`src/rtl/wb_clint_multi_slave.sv`:
```
// Wishbone CLINT: shared prescaled 64-bit mtime, per-hart mtimecmp/msip, timer/sw IRQs.
// Define CLINT_MTIME_SNAPSHOT_EN for a coherent LO-then-HI mtime read via a hi-word shadow.
package wb_clint_pkg;
  typedef struct packed {
    logic        cyc;
    logic        stb;
    logic        we;
    logic [31:0] adr;
    logic [31:0] dat;
    logic [3:0]  sel;
  } wb_master_t;

  typedef struct packed {
    logic [31:0] dat;
    logic        ack;
    logic        err;
    logic        rty;
    logic        stall;
  } wb_slave_t;
endpackage

module wb_clint_multi_slave
  import wb_clint_pkg::*;
#(
  parameter int unsigned NUM_HARTS = 1,
  parameter int unsigned PRESCALE  = 1
) (
  input  logic                 clk_i,
  input  logic                 rst_ni,
  input  wb_master_t           wb_m_i,
  output wb_slave_t            wb_s_o,
  output logic [NUM_HARTS-1:0] timer_irq_o,
  output logic [NUM_HARTS-1:0] sw_irq_o
);
  localparam int unsigned CW = (PRESCALE > 1) ? $clog2(PRESCALE) : 1;
  localparam int unsigned HW = (NUM_HARTS > 1) ? $clog2(NUM_HARTS) : 1;

  logic [63:0]          mtime_q, mtime_d;
  logic [63:0]          mtimecmp_q [NUM_HARTS];
  logic [NUM_HARTS-1:0] msip_q;
  logic [CW-1:0]        cnt_q;
  logic                 ack_q, err_q;
  logic [31:0]          dat_q;
  logic                 tick, accept, wr;
  logic [15:0]          off, cmp_off;
  logic                 sel_msip, sel_cmp, sel_mt_lo, sel_mt_hi, mapped, cmp_hi;
  logic [HW-1:0]        h_msip, h_cmp;
  logic [31:0]          rdata, mt_hi_rd;
  logic                 unused_adr;

  function automatic logic [31:0] merge(input logic [31:0] old, input logic [31:0] wdat,
                                        input logic [3:0] sel);
    logic [31:0] r;
    for (int i = 0; i < 4; i++) r[8*i +: 8] = sel[i] ? wdat[8*i +: 8] : old[8*i +: 8];
    return r;
  endfunction

  assign unused_adr = ^wb_m_i.adr[31:16];
  assign off        = wb_m_i.adr[15:0];
  assign cmp_off    = off - 16'h4000;
  assign sel_msip   = (off[1:0] == 2'b00) && (32'(off) < 4 * NUM_HARTS);
  assign sel_cmp    = (off[1:0] == 2'b00) && (off >= 16'h4000) && (32'(cmp_off) < 8 * NUM_HARTS);
  assign sel_mt_lo  = (off == 16'hBFF8);
  assign sel_mt_hi  = (off == 16'hBFFC);
  assign mapped     = sel_msip | sel_cmp | sel_mt_lo | sel_mt_hi;
  assign h_msip     = off[HW+1:2];
  assign h_cmp      = cmp_off[HW+2:3];
  assign cmp_hi     = off[2];

  assign accept = wb_m_i.cyc & wb_m_i.stb & ~ack_q & ~err_q;
  assign wr     = accept & wb_m_i.we;
  assign tick   = (cnt_q == CW'(PRESCALE - 1));

  always_comb begin
    rdata = '0;
    if (sel_msip)       rdata = {31'b0, msip_q[h_msip]};
    else if (sel_cmp)   rdata = cmp_hi ? mtimecmp_q[h_cmp][63:32] : mtimecmp_q[h_cmp][31:0];
    else if (sel_mt_lo) rdata = mtime_q[31:0];
    else if (sel_mt_hi) rdata = mt_hi_rd;
  end

  // A half-word write overrides the tick for that half and blocks the carry across halves.
  always_comb begin
    mtime_d = mtime_q + {63'b0, tick};
    if (wr && sel_mt_lo)
      mtime_d = {mtime_q[63:32], merge(mtime_q[31:0], wb_m_i.dat, wb_m_i.sel)};
    else if (wr && sel_mt_hi)
      mtime_d = {merge(mtime_q[63:32], wb_m_i.dat, wb_m_i.sel), mtime_q[31:0] + {31'b0, tick}};
  end

  always_ff @(posedge clk_i or negedge rst_ni) begin
    if (!rst_ni) begin
      mtime_q     <= '0;
      cnt_q       <= '0;
      msip_q      <= '0;
      timer_irq_o <= '0;
      ack_q       <= 1'b0;
      err_q       <= 1'b0;
      dat_q       <= '0;
      for (int h = 0; h < NUM_HARTS; h++) mtimecmp_q[h] <= '1;
    end else begin
      mtime_q <= mtime_d;
      cnt_q   <= tick ? '0 : cnt_q + CW'(1);
      ack_q   <= accept & mapped;
      err_q   <= accept & ~mapped;
      dat_q   <= accept ? rdata : '0;
      for (int h = 0; h < NUM_HARTS; h++) begin
        if (wr && sel_msip && (h_msip == HW'(h)) && wb_m_i.sel[0]) msip_q[h] <= wb_m_i.dat[0];
        if (wr && sel_cmp && (h_cmp == HW'(h))) begin
          if (cmp_hi) mtimecmp_q[h][63:32] <= merge(mtimecmp_q[h][63:32], wb_m_i.dat, wb_m_i.sel);
          else        mtimecmp_q[h][31:0]  <= merge(mtimecmp_q[h][31:0], wb_m_i.dat, wb_m_i.sel);
        end
        timer_irq_o[h] <= (mtime_q >= mtimecmp_q[h]);
      end
    end
  end

`ifdef CLINT_MTIME_SNAPSHOT_EN
  logic [31:0] shadow_q;

  always_ff @(posedge clk_i or negedge rst_ni) begin
    if (!rst_ni)                           shadow_q <= '0;
    else if (accept && sel_mt_lo && !wb_m_i.we) shadow_q <= mtime_q[63:32];
    else if (wr && sel_mt_hi)              shadow_q <= mtime_d[63:32];
  end

  assign mt_hi_rd = shadow_q;
`else
  assign mt_hi_rd = mtime_q[63:32];
`endif

  assign sw_irq_o = msip_q;
  assign wb_s_o   = '{dat: dat_q, ack: ack_q, err: err_q, rty: 1'b0, stall: 1'b0};
endmodule

```
`config.mk`:
```
export PLATFORM = asap7
export DESIGN_NAME = wb_clint_multi_slave
export DESIGN_NICKNAME = d
export VERILOG_FILES = /design/src/rtl/wb_clint_multi_slave.sv
export SDC_FILE = /design/constraint.sdc
export NUM_CORES = 1
export LEC_CHECK = 0
export ABC_AREA = 0
export BUFFER_PORTS_ARGS = -buffer_cell BUFx2_ASAP7_75t_R
export CAP_MARGIN = 30
export CORE_ASPECT_RATIO = 0.8
export CORE_MARGIN = 1
export CORE_UTILIZATION = 55
export CORNER = TC
export CTS_CLUSTER_SIZE = 24
export DETAILED_ROUTE_END_ITERATION = 8
export MAX_ROUTING_LAYER = M5
export PLACE_DENSITY = 0.88
export REMOVE_ABC_BUFFERS = 1
export SLEW_MARGIN = 0
export SYNTH_ARGS = -nofsm -noshare
export SYNTH_HDL_FRONTEND = slang
export SYNTH_SLANG_ARGS = --single-unit
```
`constraint.sdc`:
```
# times in ps, capacitances in fF
create_clock -name clk_i -period 410 [get_ports clk_i]
set_clock_uncertainty 20 [all_clocks]
set_input_delay 20.5 -clock clk_i [delete_from_list [all_inputs] [get_ports clk_i]]
set_output_delay 20.5 -clock clk_i [all_outputs]
set_load 1 [all_outputs]
```
Word level (Yosys, flattened, before mapping)
Cells that the tools add are included.
{"block": "classes", "addsub": 4, "mul": 0, "div": 0, "order_cmp": 6, "n_eq_ne": 10, "n_shift": 0, "mux": 15, "bitwise": 16, "n_reduce_logical": 23}
{"cell": "$mux W32", "count": 7}
{"cell": "$mux W64", "count": 2}
{"cell": "$add A64 B1 Y64", "count": 1}
{"cell": "$ge A64 B64 Y1", "count": 1}
{"cell": "$add A32 B1 Y32", "count": 1}
{"cell": "$eq A16 B16 Y1 const B", "count": 2}
{"cell": "$mux W8", "count": 4}
{"cell": "$reduce_and A3 Y1", "count": 8}
{"cell": "$ge A16 B15 Y1 const B", "count": 1}
{"cell": "$lt A16 B3 Y1 const B", "count": 1}
{"cell": "$lt A16 B4 Y1 const B", "count": 1}
{"cell": "$ne A2 B2 Y1 const B", "count": 8}
{"cell": "$sub A16 B15 Y16 const B", "count": 1}
{"cell": "$logic_and A1 B1 Y1", "count": 10}
{"cell": "$reduce_and A2 Y1", "count": 4}
{"cell": "$not A1 Y1", "count": 7}
{"cell": "$and A1 B1 Y1", "count": 6}
{"cell": "$or A1 B1 Y1", "count": 3}
{"cell": "$logic_not A2 Y1", "count": 1}
{"cell": "$lt A1 B1 Y1 const B", "count": 2}
{"cell": "$mux W1", "count": 2}
{"cell": "$add A1 B1 Y1 const B", "count": 1}
{"block": "totals", "ff_bits": 165, "latchBits": 0, "ram_bits": 0, "rom_bits": 0, "inputBits": 73, "out_inout_bits": 38, "elab_cells": 96, "mem_count": 0}

Logic depth before layout (Yosys ltp)
Gate-level depths: netlist of the first run.
{"block": "logic_depth", "ltp_word": 8, "depth_mapped": 10, "depth_no_buf": 7}

Least setup slack after synthesis of the first run
OpenSTA, ideal clock, no wires.
{"block": "synth_timing", "kind": "register to register", "from": "register mtime_q[4]", "to": "register mtime_q[56]", "setup_time_ps": 28.5, "arrival_ps": 358.3, "required_time_ps": 361.5, "slack_ps": 3.1, "stages_incl_launch_ff": 9, "path_buffers": 1, "synth_period_minus_slack_ps": 406.9, "path_cell_list": "DFFASRHQNx1 OR4x1 OR5x1 OR3x1 OR3x2 BUFx3 OR4x1 OA21x2 OAI22x1"}
{"block": "synth_between", "elab_chain_cells": 2}
{"item": "from (decl)", "line": "38", "text": "logic [63:0] mtime_q, mtime_d;"}
{"item": "from (signal assigned)", "line": "102", "text": "mtime_q <= mtime_d;"}
{"item": "$add A64 B1 Y64", "line": "84", "text": "mtime_d = mtime_q + {63'b0, tick};"}
{"item": "$mux W64", "line": "87", "text": "else if (wr && sel_mt_hi)"}
Every way passes these cells.
A chain may end at the register's enable or synchronous reset.

Worst setup path in the final report of the first run
{"block": "layout_timing", "from": "register mtime_q[3]", "to": "register mtime_q[62]"}
The elaborated chain is that of the path after synthesis.

==> impl_summary.md, run 1 <==
Setup path
The worst setup path is captured at a flip-flop. The flop-to-flop setup slack is -11 ps. STA classifies the critical path startpoint as a flip-flop. The signal on the critical path passes through OR4x1 -> OR5x1 -> OR3x1 -> BUFx3 -> OR3x1 -> BUFx3 -> NOR2x1 -> AO32x1 -> AO22x1. The startpoint-to-endpoint class of the critical path is flip-flop to flip-flop.

Along the worst path, the maximum fanout reaches 5. The critical path's largest stage delay is 75 ps. The startpoint identified for the worst register-to-register timing path is mtime_q[3]. The data arrival time at the worst-slack endpoint is 468 ps. The cell type of the slowest stage on the worst timing path is DFFASRHQNx1_ASAP7_75t_R. The reg-to-reg endpoint is mtime_q[62]. The required time at the worst-slack endpoint is 458 ps. The worst register-to-register path has a depth of 9.

STA
The minimum period implied by the final worst setup slack is 420.8 ps. After routing, the total negative slack on setup checks comes to -38.72 ps. The highest achievable clock rate is 2.377 GHz. The total count of max-transition violations in the final report is 0. The post-route fraction of the period consumed by the critical path is 102.6%. The worst slew margin relative to its limit is 39.38%. Setup repair after global routing could not meet its margin everywhere. The actual transition at the worst max-transition pin is 194.0 ps. Across all setup checks in the final design, the least slack found is -10.77 ps. The final-report setup violation count is 8. The final hold violation count was 0.

Placement
At the end of routability-driven placement, the weighted congestion stood at 0.7119. Summing all placed instances gives a cell area of 179.2 µm². In this run the tool buffered the top-level ports with 92 buffer cells. The HPWL reported at the end of detailed placement is 3102 µm.

Die
The floorplan step defined a die boundary enclosing 363.0 µm². In this run the core area contains 56 standard-cell rows. The die width is 21.05 µm.

The area of the placeable core is 287.4 µm². For this configuration, the core starts out at a cell density of 55.58%. The height of the chip is 17.24 µm.

The total I/O pin count is 111.

CTS
TritonCTS built the clock tree. The clock transition at the register clock pins on the worst setup and hold paths after CTS is 20 ps. The CTS H-tree depth is 4. The number of buffers added by the clock tree synthesis step is 17. The clock reaches the later pin of the worst-skew pair after 89 ps. The sink count of the clock tree is 164.

The cell at the root of the clock tree is BUFx4_ASAP7_75t_R. The maximum root-to-sink buffer count is 2.

Drt
The total DRC errors in the routed layout is 0. In this run, the number of DRC markers left after iteration 0 of detailed routing was 417. The number of vias per cell is 7.982. In this run the top signal layer used is M5. The residual antenna-violating net count after detailed routing is 0. The first detailed-routing pass took 6 iterations.

After detailed routing, the M3 layer carries 2106 µm of wire. After detailed routing, the average wire length per cell comes to 2.451 µm. The detailed router put a total of 1314 µm of wire on M2. The M4 wirelength from detailed routing is 963 µm. The total via count after detailed routing is 14479. The total length of routed wires is 4447 µm.

Yosys
The synthesized netlist occupies a cell area of 159.7 µm². The commonest cells after synthesis are AO21x1_ASAP7_75t_R, DFFASRHQNx1_ASAP7_75t_R, INVx1_ASAP7_75t_R. For this run, the number of Yosys warnings is 1. The synthesized flop and latch total is 164.

The number of cells produced by synthesis is 1200. Summed over all instances, the cell type with the most area after synthesis is DFFASRHQNx1_ASAP7_75t_R. Counting flops with an async set or reset pin after synthesis yields a share of 100.0%. The main flop type after synthesis is DFFASRHQNx1_ASAP7_75t_R.

The share of the yosys chip area belonging to registers is 38.92%. After synthesis, the mean cell area works out to 0.1331 µm². The count of different cell masters after synthesis is 41.

After synthesis, the cell types taking the most area are DFFASRHQNx1_ASAP7_75t_R, AO21x1_ASAP7_75t_R, NOR2x1_ASAP7_75t_R. After synthesis, the largest area contributor takes up 38.92% of total cell area. The most common cell in the netlist is AO21x1_ASAP7_75t_R.

Run status
The run finished, with violations left. The checks that failed: setup timing.

Cells and area
The finished cells cover 199.7 µm². The growth of design area from synthesis to finish is 25.05%. Of the cells placed in the final design, the portion with a size suffix greater than 1 is 38.01%.

The net count reported at finish is 1764. In the final layout, flip-flops and latches occupy 62.17 µm². The area of the multi-input gates is 85.21 µm². For this run, the share of the core covered by cells in the final layout is 69.50%. The filler cells instantiated in the layout total 1336. The total inserted antenna cells is 0.

GRT
Summed over all layers, the global routing overflow is 0. The maximum number of pins on one net before global-route repair is 38. Global routing used 19.19% of the available tracks. The first global-routing pass estimated 6763 µm of wire. The via count of the first global-routing pass was 12934.

Min path
The cell depth of the worst min-delay path is 6. The startpoint identified for the worst hold timing path is wb_m_i[34]. The tightest min-delay check is of the input port to flip-flop type. The path with the worst hold slack has its endpoint at mtimecmp_q[30].

Power
Summed over all cells, the static leakage comes to 0.1898 µW. The peak supply drop is 0.003091 V. The power per cell area is 4147 nW/µm².

Job
The count of maximum capacitance violations is 0.
-- flip-flops by register name, indices dropped and copies added, names as in the netlist --
| name | cells |
|---|---|
| mtime_q | 64 |
| ack_q | 1 |
| err_q | 1 |
| mtimecmp_q | 64 |
| timer_irq_o | 1 |
| dat_q | 32 |
| sw_irq_o | 1 |
-- power by group --
part	leakage [µW]	internal, µW	switching (µW)	total [µW]
logic	0.155	36.7	54.9	91.8
clock network	0.00726	223	193	415
registers	0.0276	320	1.24	321
-- stage by stage --
step	hold WS, ps	power, µW	setup slack [ps]	cells
detailed placement	26.77	394.8	0.09640	1577
floorplan	-26.17	356.3	-98.89	1289
finish	2.597	828.3	-10.77	1814
global route	0.8338	844.7	-16.85	1814
global placement	26.85	394.0	5.169	1577
CTS	0.04871	825.1	-2.909	1808
-- how the worst max path moves through the flow --
stage,from,end,slack (ps),cells after the start
finish,mtime_q[3],mtime_q[62],-11,9
global route,mtime_q[3],mtime_q[62],-17,9
CTS,mtime_q[3],mtime_q[62],-3,9
detailed placement,mtime_q[3],mtime_q[63],0.1,8
global placement,mtime_q[3],mtime_q[63],5,9
floorplan,wb_m_i[38],mtime_q[41],-99,6
-- critical path: cells and delay by family (launching register included) --
kind                   cells  cell delay [ps]
AND/OR/NAND/NOR            5              201
flip-flops                 1               75
buffers and inverters      2               51
AO/OA/AOI/OAI              2               50
-- kinds of logic after synthesis --
group | Yosys count | synth area share [%]
xor gates and xnor gates | 29 | 2.912
adders and majority gates | 8 | 0.6572
other | 2 | 0.05477
buffers and inverters | 228 | 7.768
AOI/OAI and AO/OA | 412 | 29.15
DFF | 164 | 38.92
and+or+nand+nor | 357 | 20.54
-- metal layers --
metal  vias to the layer above  track usage (%)
M1                        5096                -
M2                        7625            35.48
M3                        1659            28.89
M4                          99            6.110
M5                           0            1.962
M6                           0                -
M7                           -                -
-- timing repair --
item,4_1_cts,5_1_grt
setup endpoints to repair,5,20
setup buffers,1,4
pin swaps,4,13
endpoints found under the hold margin,228,2
hold buffers,200,2
gates cloned,0,0
-- cell type report --
class,instances,share of cell area [%]
inverter,153,3.351
multi-input combinational,806,42.66
sequential,164,31.13
clock buffer,21,2.095
clock inverter,9,0.4161
tie,166,3.635
timing repair buffer,383,15.08
tap,112,1.635
-- layout by cell type, fill, tap and decap left out, types with 3 or more instances in the layout --
cell type and n:
BUFx2_ASAP7_75t_R 292, AO21x1_ASAP7_75t_R 170, DFFASRHQNx1_ASAP7_75t_R 164, TIEHIx1_ASAP7_75t_R 164, INVx1_ASAP7_75t_R 153, NOR2x1_ASAP7_75t_R 93, BUFx3_ASAP7_75t_R 77, AND2x2_ASAP7_75t_R 58
OR3x1_ASAP7_75t_R 44, NAND2x1_ASAP7_75t_R 42, OA21x2_ASAP7_75t_R 36, OA211x2_ASAP7_75t_R 32, OA222x2_ASAP7_75t_R 31, AO32x1_ASAP7_75t_R 31, AND3x1_ASAP7_75t_R 30, XNOR2x2_ASAP7_75t_R 29
OR4x1_ASAP7_75t_R 26, AO22x1_ASAP7_75t_R 25, OR2x2_ASAP7_75t_R 25, AOI21x1_ASAP7_75t_R 23, BUFx10_ASAP7_75t_R 21, OAI21x1_ASAP7_75t_R 18, AOI22x1_ASAP7_75t_R 16, OR5x1_ASAP7_75t_R 14
AND4x1_ASAP7_75t_R 12, BUFx6f_ASAP7_75t_R 11, AO221x1_ASAP7_75t_R 10, MAJx2_ASAP7_75t_R 8, NOR3x1_ASAP7_75t_R 5, OAI22x1_ASAP7_75t_R 5, OA22x2_ASAP7_75t_R 3, AOI211x1_ASAP7_75t_R 3
AO22x2_ASAP7_75t_R 3, INVx5_ASAP7_75t_R 3, INVx4_ASAP7_75t_R 3
Power figures use the tool's default switching activity.
==> inputs of run 2 (changes only) <==
--- a/config.mk
+++ b/config.mk
@@ -14,6 +14,7 @@
 export CORNER = TC
 export CTS_CLUSTER_SIZE = 24
 export DETAILED_ROUTE_END_ITERATION = 8
+export HOLD_SLACK_MARGIN = 8.0
 export MAX_ROUTING_LAYER = M5
 export PLACE_DENSITY = 0.88
 export REMOVE_ABC_BUFFERS = 1
==> run 2 against run 1 <==
  * The flow still finishes with violations (setup timing)
  * Via count rose by 0.86%
  * Wire length rose by 1.3%
  * Critical path depth did not move
  * Sequential share of layout area fell by 0.33 points
  * Critical endpoint unchanged
  * Largest power group unchanged
==> impl_summary.md, run 2 (same netlist as run 1, synthesis figures left out) <==
Run status
Status: complete, but fails checks (unchanged). Failing checks: setup timing (unchanged).

STA
RSZ-0062 raised after global routing: yes (unchanged). The worst slew margin relative to its limit was 55.57% (was 39.38%). The post-layout worst setup margin is -11.46 ps (was -10.77 ps). The minimum period implied by the final worst setup slack is 421.5 ps (was 420.8 ps). The final-report setup violation count is 7 (was 8). The worst hold margin came to 12.03 ps (was 2.597 ps). The highest achievable clock rate came to 2.373 GHz (was 2.377 GHz). The actual transition at the worst max-transition pin was 142.2 ps (was 194.0 ps).

The final hold violation count is 0 (unchanged). The post-route fraction of the period consumed by the critical path was 102.8% (was 102.6%). The total count of max-transition violations in the final report is 0 (unchanged).

Min path
The cell depth of the worst min-delay path is 6 (unchanged). The kind of path behind the tightest hold check is input port to flip-flop (unchanged).

Drt
The first-pass iteration count of the detailed router was 4 (was 6). The initial DRC count came to 338 (was 417). The average routed wire per standard cell is 2.445 µm (was 2.451 µm). The number of vias per cell was 7.924 (was 7.982). The total DRC errors in the routed layout is 0 (unchanged).

The residual antenna-violating net count after detailed routing came to 0 (unchanged). The total length of routed wires came to 4506 µm (was 4447 µm). The total via count after detailed routing is 14604 (was 14479).

Power
The peak supply drop is 0.003054 V (was 0.003091 V). The power per cell area is 4122 nW/µm² (was 4147 nW/µm²). The overall power of the completed layout is 832.2 µW (was 828.3 µW). The static leakage power is 0.1924 µW (was 0.1898 µW).

GRT
The remaining global-route overflow is 0 (unchanged). The global-route wire length before repair is 6847 µm (was 6763 µm). The total routing resource utilization after global routing was 19.44% (was 19.19%). The via count of the first global-routing pass is 13094 (was 12934). The maximum number of pins on one net before global-route repair came to 56 (was 38).

Setup path
The startpoint-to-endpoint class of the critical path is flip-flop to flip-flop (unchanged). The endpoint type of the worst setup path is a flip-flop (unchanged). The cell type of the slowest stage on the worst timing path was DFFASRHQNx1_ASAP7_75t_R (unchanged). The data arrival time at the worst-slack endpoint is 469 ps (was 468 ps). The critical path's largest stage delay came to 75 ps (about the same). The cell count of the worst reg-to-reg path was 9 (unchanged). Chain of cells forming the critical path: OR4x1 -> OR5x1 -> OR3x1 -> BUFx3 -> OR3x1 -> BUFx3 -> NOR2x1 -> AO32x1 -> AO22x1 (unchanged). The element type at the critical path start is a flip-flop (unchanged). The top fanout value on the critical path is 5 (unchanged).

The required time at the worst-slack endpoint is 458 ps (about the same).

CTS
The clock transition at the register clock pins on the worst setup and hold paths after CTS is 20 ps (about the same). The CTS tree is built (unchanged). The maximum root-to-sink buffer count is 2 (unchanged).

The clock network latency to the later pin of the worst-skew pair is 89 ps (about the same). The sink count of the clock tree is 164 (unchanged). The number of buffers added by the clock tree synthesis step came to 17 (unchanged).

The cell at the root of the clock tree is BUFx4_ASAP7_75t_R (unchanged). The CTS H-tree depth is 4 (unchanged).

Cells and area
The commonest non-fill, non-tap cell in the layout is BUFx2_ASAP7_75t_R (unchanged). The net count reported at finish came to 1793 (was 1764). The growth of design area from synthesis to finish is 26.41% (was 25.05%). The proportion of layout cells with a drive suffix above 1 came to 39.05% (was 38.01%). Most frequent cells in the layout: BUFx2_ASAP7_75t_R, AO21x1_ASAP7_75t_R, DFFASRHQNx1_ASAP7_75t_R, TIEHIx1_ASAP7_75t_R, INVx1_ASAP7_75t_R (unchanged). Leading registers by flop count: mtime_q x64, mtimecmp_q x64, dat_q x32 (unchanged).

The total inserted antenna cells came to 0 (unchanged). The end-of-flow core utilization is 70.25% (was 69.50%).

Job
The count of maximum capacitance violations came to 0 (unchanged).

Placement
The number of port buffers is 92 (unchanged). The final weighted congestion in routability-driven placement is 0.7119 (unchanged). The HPWL reported at the end of detailed placement is 3102 µm (unchanged).

Die
The area of the placeable core came to 287.4 µm² (unchanged). The die outline area is 363.0 µm² (unchanged). The total I/O pin count is 111 (unchanged). The number of standard-cell rows in the floorplan is 56 (unchanged).

The die width is 21.05 µm (unchanged). The height of the chip is 17.24 µm (unchanged). The starting density of the core came to 55.58% (unchanged).
run 2: cell count changes in the layout (fill, tap and decap cells not counted):
cell / previous run / this run
BUFx2_ASAP7_75t_R: 292 / 321
BUFx10_ASAP7_75t_R: 21 / 22
BUFx6f_ASAP7_75t_R: 11 / 10
run 2: final cells by class:
class                           count  area [µm²]
Sequential cell                   164       62.17
Clock buffer                       21       4.184
Tap cell                          112       3.266
Tie cell                          166       7.261
Timing Repair Buffer              412       32.29
Multi-Input combinational cell    806       85.21
Inverter                          153       6.692
Clock inverter                      9      0.8311
Fill cell                        1309       85.50
run 2: critical path, delay by kind of cell (launching register included):
| family | cells | cell delay (ps) |
|---|---|---|
| AOI/OAI and AO/OA | 2 | 50 |
| buffers and inverters | 2 | 52 |
| DFF | 1 | 75 |
| and+or+nand+nor | 5 | 201 |
run 2: repair_timing:
action | 4_1_cts | 5_1_grt
hold buffers | 230 | 1
hold endpoints to repair | 261 | 2
setup buffers | 1 | 4
pin swaps | 4 | 13
endpoints found under the setup margin | 5 | 21
run 2: path summary, 6_finish.rpt:
path,from,slack [ps],endpoint
worst max-delay path,mtime_q[3],-11,mtime_q[62]
worst min-delay path,wb_m_i[23],12,mtime_q[19]
worst max register to register,mtime_q[3],-11,mtime_q[62]
worst min register to register,mtime_q[32],56,mtime_q[32]
max in group asynchronous,rst_ni,248,mtimecmp_q[35]
min in group asynchronous,rst_ni,15,mtime_q[10]
run 2: metal layers:
metal | wire length (µm) | part of all wire, % | up-vias | track usage, %
M7 | 0 | 0 | - | -
M6 | 0 | 0 | 0 | -
M5 | 63 | 1.4 | 0 | 1.951
M4 | 957 | 21 | 96 | 6.284
M3 | 2153 | 48 | 1672 | 29.61
M2 | 1331 | 30 | 7682 | 35.45
M1 | - | - | 5154 | -
run 2: per-stage QoR:
stage | TNS (ps) | instance area [µm²] | instances | setup slack, ps
after floorplan | -2491 | 161.2 | 1289 | -98.89
after global placement | 0 | 179.2 | 1577 | 5.169
after detailed placement | 0 | 179.2 | 1577 | 0.09640
after CTS | -5.363 | 201.2 | 1838 | -2.906
after global routing | -98.98 | 201.9 | 1843 | -16.82
final | -40.22 | 201.9 | 1843 | -11.46
run 2: report_power, final:
group	total, µW	leakage, µW	internal [µW]	switching [µW]
sequential	321	0.0276	320	1.24
combinational	95.5	0.158	39.5	55.9
clock	416	0.00726	223	193
total	832	0.192	582	250
